`src/rtl/uart_pkg.sv`:
```
// Shared definitions for the parameterised UART transmitter.
//   - Parity-mode constants (none / even / odd).
//   - Transmit state encoding.
//   - Parity helper computed over a configurable number of data bits.
package uart_pkg;

  localparam int unsigned PARITY_NONE = 0;
  localparam int unsigned PARITY_EVEN = 1;
  localparam int unsigned PARITY_ODD  = 2;

  typedef enum logic [2:0] {
    ST_IDLE,
    ST_START,
    ST_DATA,
    ST_PARITY,
    ST_STOP
  } tx_state_e;

  // XOR of the low nbits of data; inverted for odd parity.
  function automatic logic calc_parity(input logic [7:0] data,
                                       input int unsigned nbits,
                                       input int unsigned mode);
    logic p;
    p = 1'b0;
    for (int unsigned i = 0; i < 8; i++) begin
      if (i < nbits) p = p ^ data[i];
    end
    return (mode == PARITY_ODD) ? ~p : p;
  endfunction

endpackage

```
`src/rtl/sync_fifo.sv`:
```
// Synchronous FIFO, single clock, synchronous active-high reset.
// Ports:
//   clk, rst       clock and synchronous reset
//   push, wdata    write request and data (accepted when not full, or when
//                  a pop happens in the same cycle)
//   pop            read request (ignored while empty)
//   rdata          head entry (combinational from storage)
//   full, empty    status from the registered count
//   count          number of stored entries, 0..DEPTH
module sync_fifo #(
  parameter int unsigned WIDTH = 8,
  parameter int unsigned DEPTH = 4
) (
  input  logic                     clk,
  input  logic                     rst,
  input  logic                     push,
  input  logic                     pop,
  input  logic [WIDTH-1:0]         wdata,
  output logic [WIDTH-1:0]         rdata,
  output logic                     full,
  output logic                     empty,
  output logic [$clog2(DEPTH):0]   count
);

  localparam int unsigned PTR_W = $clog2(DEPTH);
  localparam int unsigned CNT_W = PTR_W + 1;

  logic [WIDTH-1:0] mem_q [DEPTH];
  logic [WIDTH-1:0] mem_d [DEPTH];
  logic [PTR_W-1:0] wr_ptr_q, wr_ptr_d;
  logic [PTR_W-1:0] rd_ptr_q, rd_ptr_d;
  logic [CNT_W-1:0] count_q, count_d;
  logic             do_push;
  logic             do_pop;

  assign full  = (count_q == CNT_W'(DEPTH));
  assign empty = (count_q == '0);
  assign count = count_q;
  assign rdata = mem_q[rd_ptr_q];

  // A push into a full FIFO is only safe when the head leaves this cycle.
  assign do_pop  = pop & ~empty;
  assign do_push = push & (~full | do_pop);

  always_comb begin
    mem_d    = mem_q;
    wr_ptr_d = wr_ptr_q;
    rd_ptr_d = rd_ptr_q;
    count_d  = count_q;
    if (do_push) begin
      mem_d[wr_ptr_q] = wdata;
      wr_ptr_d        = wr_ptr_q + PTR_W'(1);
    end
    if (do_pop) begin
      rd_ptr_d = rd_ptr_q + PTR_W'(1);
    end
    if (do_push && !do_pop) begin
      count_d = count_q + CNT_W'(1);
    end else if (do_pop && !do_push) begin
      count_d = count_q - CNT_W'(1);
    end
  end

  always_ff @(posedge clk) begin
    if (rst) begin
      wr_ptr_q <= '0;
      rd_ptr_q <= '0;
      count_q  <= '0;
    end else begin
      wr_ptr_q <= wr_ptr_d;
      rd_ptr_q <= rd_ptr_d;
      count_q  <= count_d;
    end
  end

  // Storage needs no reset: entries are only read after being written.
  always_ff @(posedge clk) begin
    mem_q <= mem_d;
  end

endmodule

```
`src/rtl/uart_tx_param.sv`:
```
// Parameterised UART transmitter with a transmit FIFO and register interface.
// Ports:
//   clk       single clock, rising edge
//   rst       synchronous active-high reset
//   brg_full  baud tick, one pulse per bit period
//   iocs      chip select
//   iorw      0 = write, 1 = read
//   ioaddr    register select: 0 = transmit data, 1 = control (bit0 clears ovf)
//   databus   write data, bits [DATA_BITS-1:0] used for transmit data
//   tbr       1 = FIFO can accept a byte
//   txd       serial output, registered, idle high
//   tx_busy   1 = frame in progress
//   ovf       sticky overflow flag
module uart_tx_param
  import uart_pkg::*;
#(
  parameter int unsigned DATA_BITS   = 8,
  parameter int unsigned PARITY_MODE = 0,
  parameter int unsigned STOP_BITS   = 1,
  parameter int unsigned FIFO_DEPTH  = 4
) (
  input  logic       clk,
  input  logic       rst,
  input  logic       brg_full,
  input  logic       iocs,
  input  logic       iorw,
  input  logic [1:0] ioaddr,
  input  logic [7:0] databus,
  output logic       tbr,
  output logic       txd,
  output logic       tx_busy,
  output logic       ovf
);

  localparam logic [2:0] LAST_BIT  = 3'(DATA_BITS - 1);
  localparam logic       LAST_STOP = 1'(STOP_BITS - 1);

  tx_state_e              state_q, state_d;
  logic                   txd_q, txd_d;
  logic [DATA_BITS-1:0]   shift_q, shift_d;
  logic                   par_q, par_d;
  logic [2:0]             bit_cnt_q, bit_cnt_d;
  logic                   stop_cnt_q, stop_cnt_d;
  logic                   ovf_q, ovf_d;

  logic                   push;
  logic                   pop;
  logic                   clr_ovf;
  logic                   fifo_full;
  logic                   fifo_empty;
  logic [DATA_BITS-1:0]   fifo_rdata;
  logic [$clog2(FIFO_DEPTH):0] fifo_count;
  logic [7:0]             head_ext;
  logic                   unused_bits;

  assign push    = iocs & ~iorw & (ioaddr == 2'd0);
  assign clr_ovf = iocs & ~iorw & (ioaddr == 2'd1) & databus[0];

  sync_fifo #(
    .WIDTH (DATA_BITS),
    .DEPTH (FIFO_DEPTH)
  ) u_fifo (
    .clk   (clk),
    .rst   (rst),
    .push  (push),
    .pop   (pop),
    .wdata (databus[DATA_BITS-1:0]),
    .rdata (fifo_rdata),
    .full  (fifo_full),
    .empty (fifo_empty),
    .count (fifo_count)
  );

  assign unused_bits = ^{databus, fifo_count};

  always_comb begin
    head_ext                = '0;
    head_ext[DATA_BITS-1:0] = fifo_rdata;
  end

  // Transmit FSM: every transition is gated by the baud tick.
  always_comb begin
    state_d    = state_q;
    txd_d      = txd_q;
    shift_d    = shift_q;
    par_d      = par_q;
    bit_cnt_d  = bit_cnt_q;
    stop_cnt_d = stop_cnt_q;
    pop        = 1'b0;

    if (brg_full) begin
      case (state_q)
        ST_IDLE: begin
          txd_d = 1'b1;
          if (!fifo_empty) begin
            pop     = 1'b1;
            state_d = ST_START;
            txd_d   = 1'b0;
          end
        end
        ST_START: begin
          state_d   = ST_DATA;
          txd_d     = shift_q[0];
          shift_d   = shift_q >> 1;
          bit_cnt_d = '0;
        end
        ST_DATA: begin
          if (bit_cnt_q == LAST_BIT) begin
            if (PARITY_MODE != PARITY_NONE) begin
              state_d = ST_PARITY;
              txd_d   = par_q;
            end else begin
              state_d    = ST_STOP;
              txd_d      = 1'b1;
              stop_cnt_d = 1'b0;
            end
          end else begin
            txd_d     = shift_q[0];
            shift_d   = shift_q >> 1;
            bit_cnt_d = bit_cnt_q + 3'd1;
          end
        end
        ST_PARITY: begin
          state_d    = ST_STOP;
          txd_d      = 1'b1;
          stop_cnt_d = 1'b0;
        end
        ST_STOP: begin
          if (stop_cnt_q == LAST_STOP) begin
            if (!fifo_empty) begin
              // Back-to-back frame: start bit follows the last stop bit.
              pop     = 1'b1;
              state_d = ST_START;
              txd_d   = 1'b0;
            end else begin
              state_d = ST_IDLE;
              txd_d   = 1'b1;
            end
          end else begin
            stop_cnt_d = stop_cnt_q + 1'b1;
          end
        end
        default: begin
          state_d = ST_IDLE;
          txd_d   = 1'b1;
        end
      endcase
    end

    // Every pop loads a fresh frame; parity is captured with the data.
    if (pop) begin
      shift_d = fifo_rdata;
      par_d   = calc_parity(head_ext, DATA_BITS, PARITY_MODE);
    end
  end

  // Overflow flag: a dropped push sets it and wins over a clear.
  always_comb begin
    ovf_d = ovf_q;
    if (clr_ovf) ovf_d = 1'b0;
    if (push && fifo_full && !pop) ovf_d = 1'b1;
  end

  always_ff @(posedge clk) begin
    if (rst) begin
      state_q    <= ST_IDLE;
      txd_q      <= 1'b1;
      shift_q    <= '0;
      par_q      <= 1'b0;
      bit_cnt_q  <= '0;
      stop_cnt_q <= 1'b0;
      ovf_q      <= 1'b0;
    end else begin
      state_q    <= state_d;
      txd_q      <= txd_d;
      shift_q    <= shift_d;
      par_q      <= par_d;
      bit_cnt_q  <= bit_cnt_d;
      stop_cnt_q <= stop_cnt_d;
      ovf_q      <= ovf_d;
    end
  end

  assign txd     = txd_q;
  assign tx_busy = (state_q != ST_IDLE);
  assign ovf     = ovf_q;
  assign tbr     = ~fifo_full;

endmodule
```
`config.mk`:
```
export PLATFORM = asap7
export DESIGN_NAME = uart_tx_param
export DESIGN_NICKNAME = d
export VERILOG_FILES = /design/src/rtl/uart_pkg.sv /design/src/rtl/sync_fifo.sv /design/src/rtl/uart_tx_param.sv
export SDC_FILE = /design/constraint.sdc
export NUM_CORES = 1
export LEC_CHECK = 0
export BUFFER_PORTS_ARGS = -buffer_cell BUFx4_ASAP7_75t_R
export CELL_PAD_IN_SITES_DETAIL_PLACEMENT = 1
export CELL_PAD_IN_SITES_GLOBAL_PLACEMENT = 2
export CORE_MARGIN = 1
export CORE_UTILIZATION = 35
export CORNER = WC
export CTS_BUF_LIST = BUFx4_ASAP7_75t_R BUFx8_ASAP7_75t_R
export DETAILED_ROUTE_END_ITERATION = 12
export PLACE_DENSITY = 0.87
export SLEW_MARGIN = 20
export SYNTH_ARGS = -nofsm -noshare
export SYNTH_HDL_FRONTEND = slang
export SYNTH_SLANG_ARGS = --single-unit
```
`constraint.sdc`:
```
# times in ps, capacitances in fF
create_clock -name clk -period 420 [get_ports clk]
set_clock_uncertainty 20 [all_clocks]
set_input_delay 63 -clock clk [delete_from_list [all_inputs] [get_ports clk]]
set_output_delay 63 -clock clk [all_outputs]
set_load 1 [all_outputs]
```
==> results.py, run 1 <==
metrics = {
    "setup_path": {
        "cp_common_cell": "BUFx2",
        "worstPathMaxFanout": 6,
        "crit_slowest_cell": "DFFHQNx1",
        "critical_path.top_delay_family": "simple AND/OR/NAND/NOR gates",
        "start_kind": "register",
        "crit_buf_inv": 2,
        "path_class": "reg -> reg",
        "worstPathCellList": "BUFx2 > XNOR2x2 > NOR2x1 > BUFx2 > NAND2x1 > AND3x1 > OA21x2",
        "worstPathRequired_ps": 469,
        "slowest_delay_ps": 93,
        "worstPathArrival_ps": 460,
        "worstSetupEndpointType": "register",
    },
    "cts": {
        "cts_setup_buffers": 0,
        "cts_sinks": 55,
        "clockRootBuffer": "BUFx4",
        "numCtsBuffers": 5,
        "cts-htree-levels": 2,
        "cts_tree": "done",
        "insertion_delay_ps": 89,
        "path_clk_slew_ps": 47,
        "cts_buffer_depth": 2,
        "cts_resized": 0,
    },
    "pwr": {
        "seqPwrFrac_pct": 46.2,
        "power_mw": 0.389,
        "clockPowerShare_pct": 16.3,
        "comb_power_share_pct": 37.5,
        "vdd_ir_drop_max_mv": 2.92,
        "p_leak_nw": 571,
        "p_switching_mw": 0.123,
        "power_density_mw_per_mm2": 8570,
        "p_int_mw": 0.266,
        "sw_frac_of_total_pct": 31.6,
    },
    "yosys": {
        "synth_flop_cell": "DFFHQNx1",
        "synth_comb_area_leader": "simple AND/OR/NAND/NOR gates",
        "synth_fp_nets": 328,
        "synthSimpleGateAreaFrac_pct": 26.0,
        "synth.distinct_cells": 31,
        "async_reset_ff_share_pct": 0,
        "yosysTopAreaCell": "DFFHQNx1",
        "ys_top_cells_by_count": "DFFHQNx1, INVx1, NAND2x1",
        "yosysMostFrequentCell": "DFFHQNx1",
        "syn_inst": 313,
        "synth.avg_cell_area_sq_um": 0.129,
        "synth_xor_area_share_pct": 1.19,
        "synth_compound_area_share_pct": 22.6,
        "yosysTopAreaCellShare_pct": 39.7,
        "ys_warn_count": 1,
        "synth_area_leaders": "DFFHQNx1, NAND2x1, OA21x2",
        "seq_area_frac_synth_pct": 39.7,
        "synth_adder_area_share_pct": 0,
        "ys_ff_latch": 55,
        "synthesis.area_sq_um": 40.4,
    },
    "detailed_routing": {
        "via_count": 2616,
        "vias_per_cell": 6.16,
        "routed_wirelength_um": 696,
        "first_iter_violations": 25,
        "first_pass_iters": 4,
        "post_drt_wl_per_cell_um": 1.64,
        "antenna_left": 0,
        "drc": 0,
    },
    "run_status": {
        "status": "complete, no violations",
    },
    "sta": {
        "tightest_slew_ps": 137,
        "slew_headroom_pct": 57.2,
        "hold_viol_final": 0,
        "fin_ws_ps": 9.29,
        "rsz0062_at_grt": "yes",
        "min_period_ps": 411,
        "slew_viol_final": 0,
        "layout_worst_path_cycle_share_pct": 97.8,
        "final-setup-viol-count": 0,
        "fmax_mhz": 2430,
    },
    "placement": {
        "placed_area_sq_um": 43.7,
        "port_buffers": 18,
        "place_hpwl_um": 507,
        "pre_cts_ws_ps": 19.0,
        "place_congestion": 0.505,
    },
    "die": {
        "die_area_sq_um": 163,
        "die_h_um": 12.7,
        "fp.dieW_um": 12.7,
        "start_util_pct": 35.9,
        "core_area_sq_um": 113,
        "rows": 39,
        "ios": 19,
    },
    "grt": {
        "grt_first_pass_wirelength_um": 1200,
        "m4_usage_pct": 1.85,
        "grt_pass1_vias": 2726,
        "gr-total-overflow": 0,
        "grt_busiest_layer": "M2",
        "use_m2_pct": 11.9,
        "grt_max_degree": 18,
        "grtUsagem3_pct": 11.7,
        "grt_use_total_pct": 5.64,
    },
    "final_layout": {
        "layout-drive-gt1-share_pct": 35.4,
        "n_fill_cell": 710,
        "n_antenna_cell": 0,
        "fin_nets": 361,
        "area_delta_synth_final_pct": 12.3,
        "final_cell_area_sq_um": 45.4,
    },
    "job": {
        "cap_violations": 0,
    },
    "min_path": {
        "holdCritPathClass": "in -> reg",
    },
}
worst register-to-register path, delay by kind of cell, from the launching register on:
kind | cells | stage delay [ps]
flip-flops | 1 | 93
AO/OA/AOI/OAI | 1 | 32
XOR/XNOR | 1 | 49
AND/OR/NAND/NOR | 3 | 107
buffers and inverters | 2 | 90
cell families after synthesis:
family,after synthesis
compound gates,86
xor+xnor,3
buf+inv,59
flops,55
simple gates,110
through the flow:
| stage | TNS [ps] | util, % | instances | hold slack (ps) |
|---|---|---|---|---|
| 2_1_floorplan | 0 | - | 313 | 60.1 |
| 3_3_place_gp | 0 | 38.8 | 407 | 64.1 |
| 3_5_place_dp | 0 | 38.8 | 407 | 65.3 |
| 4_1_cts | 0 | 40.3 | 424 | 1.41 |
| 5_1_grt | -1.96 | 40.3 | 425 | 8.49 |
| 6_report | 0 | 40.3 | 425 | 11.6 |
flip-flops by register name, indices dropped and copies added, names as in the netlist:
signal	flops
ovf	1
u_fifo.wr_ptr_q	2
shift_q	8
u_fifo.count	3
txd	1
u_fifo.mem_q	32
bit_cnt_q	3
u_fifo.rd_ptr_q	2
state_q	3
path summary, 6_finish.rpt:
check             cells past startpoint                       from  slack, ps                        end
hold / removal                        3                        rst         12    state_q[1]$_SDFFE_PP0P_
setup reg to reg                      7    state_q[0]$_SDFFE_PP0P_          9    shift_q[7]$_SDFFE_PP0P_
hold reg to reg                       1  bit_cnt_q[2]$_SDFFE_PP0P_         64  bit_cnt_q[2]$_SDFFE_PP0P_
setup / recovery                      7    state_q[0]$_SDFFE_PP0P_          9    shift_q[7]$_SDFFE_PP0P_
per-layer routing:
layer | vias to the layer above | wire (um)
M7 | - | 0
M6 | 0 | 0
M5 | 0 | 21
M4 | 22 | 34
M3 | 64 | 344
M2 | 1422 | 295
M1 | 1108 | -
cells in the final DEF (no fill, tap or decap), types with 2 or more instances in the layout:
cell,synthesis,layout
OA21x2,25,25
DFFHQNx1,55,54
OR4x1,7,7
BUFx6f,5,5
OAI21x1,5,5
BUFx2,8,21
NOR2x1,29,29
OR3x1,11,11
AND2x2,5,5
OA211x2,9,9
NAND2x1,33,33
AND4x1,4,4
NOR3x1,2,2
AO221x1,6,6
AND4x2,2,2
AO21x2,16,16
AO21x1,17,17
NOR2x2,4,4
NAND2x2,2,2
XNOR2x2,3,3
AOI21x1,5,5
AO32x1,2,2
BUFx4,0,24
INVx1,40,40
AND3x1,7,7
timing repair:
item | 4_1_cts | 5_1_grt
hold buffers | 9 | 1
hold endpoints to repair | 34 | 1
endpoints found under the setup margin | 0 | 1
final cells by class:
cell class                 count  area [sq um]  share of cell area, %
multi-input combinational    199          20.1                   44.3
sequential                    55          16.1                   35.3
timing repair buffer          45          4.21                   9.28
tap                           78          2.27                   5.01
inverter                      40          1.75                   3.85
clock buffer                   6         0.612                   1.35
clock inverter                 2         0.394                  0.867
power groups by stage:
stage          logic, mW  registers (mW)  clock network, mW
5_1_grt            0.154           0.181             0.0682
6_report           0.146           0.180             0.0634
2_1_floorplan      0.127           0.182                  0
3_5_place_dp       0.145           0.185                  0
3_3_place_gp       0.143           0.185                  0
4_1_cts            0.147           0.180             0.0651
Note: power is estimated with default switching activity, not from simulation.
==> run 2, diff against run 1 <==
==> constraint.sdc (replaced) <==
# times in ps, capacitances in fF
create_clock -name clk -period 420 [get_ports clk]
set_clock_uncertainty 20 [all_clocks]
set_input_delay 0 -clock clk [delete_from_list [all_inputs] [get_ports clk]]
set_output_delay 0 -clock clk [all_outputs]
set_load 1 [all_outputs]
==> results.py, run 2 (same netlist as run 1, synthesis figures left out) <==
metrics = {
    "setup_path": {
        "worstSetupEndpointType": "register",
        "worstPathMaxFanout": 17,
        "start_kind": "register",
        "path_class": "reg -> reg",
        "worstPathArrival_ps": 454,
        "worstPathRequired_ps": 471,
    },
    "sta": {
        "whs_ps": 11.7,
        "slew_viol_final": 0,
        "final-setup-viol-count": 0,
        "slew_headroom_pct": 57.1,
        "layout_worst_path_cycle_share_pct": 96.1,
        "tightest_slew_ps": 137,
        "hold_viol_final": 0,
        "rsz0062_at_grt": "no",
        "fin_tns_setup_ps": 0,
        "min_period_ps": 404,
        "fin_ws_ps": 16.4,
        "fmax_mhz": 2480,
    },
    "die": {
        "die_area_sq_um": 163,
        "start_util_pct": 35.9,
        "rows": 39,
        "core_area_sq_um": 113,
        "die_h_um": 12.7,
        "fp.dieW_um": 12.7,
        "ios": 19,
    },
    "final_layout": {
        "fin_nets": 395,
        "layout-drive-gt1-share_pct": 41.2,
        "layoutNonFillerInstCount": 459,
        "largest_register_ffs": 32,
        "area_delta_synth_final_pct": 18.4,
        "final_cell_mix": "BUFx2, DFFHQNx1, INVx1",
        "n_antenna_cell": 0,
        "final_common_cell": "BUFx2",
        "largest_register": "u_fifo.mem_q",
        "top_regs": "u_fifo.mem_q: 32 flops, shift_q: 8 flops",
    },
    "detailed_routing": {
        "antenna_left": 0,
        "post_drt_wl_per_cell_um": 1.53,
        "vias_per_cell": 6.06,
        "first_iter_violations": 37,
        "routed_wirelength_um": 701,
        "first_pass_iters": 4,
        "drc": 0,
        "via_count": 2781,
    },
    "pwr": {
        "clockPowerShare_pct": 15.5,
        "power_density_mw_per_mm2": 8280,
        "vdd_ir_drop_max_mv": 2.74,
        "p_leak_nw": 609,
        "p_int_mw": 0.270,
        "seqPwrFrac_pct": 45.3,
        "p_switching_mw": 0.125,
        "power_mw": 0.396,
        "comb_power_share_pct": 39.3,
        "sw_frac_of_total_pct": 31.6,
    },
    "grt": {
        "gr-total-overflow": 0,
        "grt_pass1_vias": 2776,
        "grt_first_pass_wirelength_um": 1210,
        "grt_max_degree": 19,
        "grt_use_total_pct": 5.55,
    },
    "run_status": {
        "status": "complete, no violations",
    },
    "job": {
        "cap_violations": 0,
    },
    "placement": {
        "port_buffers": 18,
        "place_congestion": 0.507,
        "pre_cts_ws_ps": 26.9,
        "place_hpwl_um": 486,
        "dp.cells": 405,
    },
    "cts": {
        "cts_tree": "done",
        "cts-htree-levels": 2,
        "path_clk_slew_ps": 46,
        "insertion_delay_ps": 88,
        "numCtsBuffers": 5,
        "cts_sinks": 55,
        "clockRootBuffer": "BUFx4",
        "cts_buffer_depth": 2,
    },
    "min_path": {
        "holdCritPathClass": "in -> reg",
    },
}
run 2: cell types whose count changed in the layout (fill, tap and decap cells not counted), sizes merged:
cell / before / now
BUF: 51 / 84
INV: 41 / 42
run 2: final cells by class:
cell class / instances / area [sq um]
clock inverters: 3 / 0.481
clock buffers: 5 / 0.510
repair buffers: 79 / 6.69
inverters: 40 / 1.75
well taps: 78 / 2.27
multi-input cells: 199 / 20.1
flip-flops and latches: 55 / 16.1
fillers: 736 / 64.7
run 2: power groups by stage:
stage | logic, mW | clock network [mW] | registers, mW
after floorplan | 0.127 | 0 | 0.182
after global placement | 0.143 | 0 | 0.185
after detailed placement | 0.145 | 0 | 0.185
after CTS | 0.154 | 0.0626 | 0.180
after global routing | 0.166 | 0.0660 | 0.181
final | 0.156 | 0.0613 | 0.179
run 2: final timing paths:
kind	start	to	slack [ps]	depth (start not counted)
hold reg to reg	bit_cnt_q[2]$_SDFFE_PP0P_	bit_cnt_q[2]$_SDFFE_PP0P_	64	1
hold / removal	ioaddr[0]	u_fifo.count[1]$_SDFFE_PP0P_	12	6
setup / recovery	u_fifo.count[0]$_SDFFE_PP0P_	u_fifo.mem_q[4]$_DFFE_PP_	16	7
setup reg to reg	u_fifo.count[0]$_SDFFE_PP0P_	u_fifo.mem_q[4]$_DFFE_PP_	16	7
run 2: worst max-delay path: stages, from the launching register on:
cell	delay, ps
DFFHQNx1	103
NAND2x2	37
NOR3x1	32
OR4x1	66
BUFx6f	42
NAND2x1	23
OA21x2	34
BUFx2	26
run 2: per-layer routing:
layer  vias up  share of wire (%)  wire (um)  global-route usage, %
M2        1490                 43        299                   12.3
M1        1176                  -          -                      -
M6           0                  0          0                      0
M3          95                 50        349                   11.6
M7           -                  0          0                      0
M4          20                5.1         36                   1.65
M5           0                2.3         16                   1.38
run 2: what timing repair did:
action / CTS / global route
endpoints found under the setup margin: 0 / 7
setup buffers: 0 / 2
endpoints found under the hold margin: 49 / 0
hold buffers: 44 / 0
gates resized for setup: 0 / 1
run 2: metrics by stage:
stage	utilization, %	instance area, sq um
floorplan	-	40.4
global route	42.5	47.9
CTS	42.4	47.7
finish	42.5	47.9
detailed placement	38.6	43.5
global placement	38.6	43.5
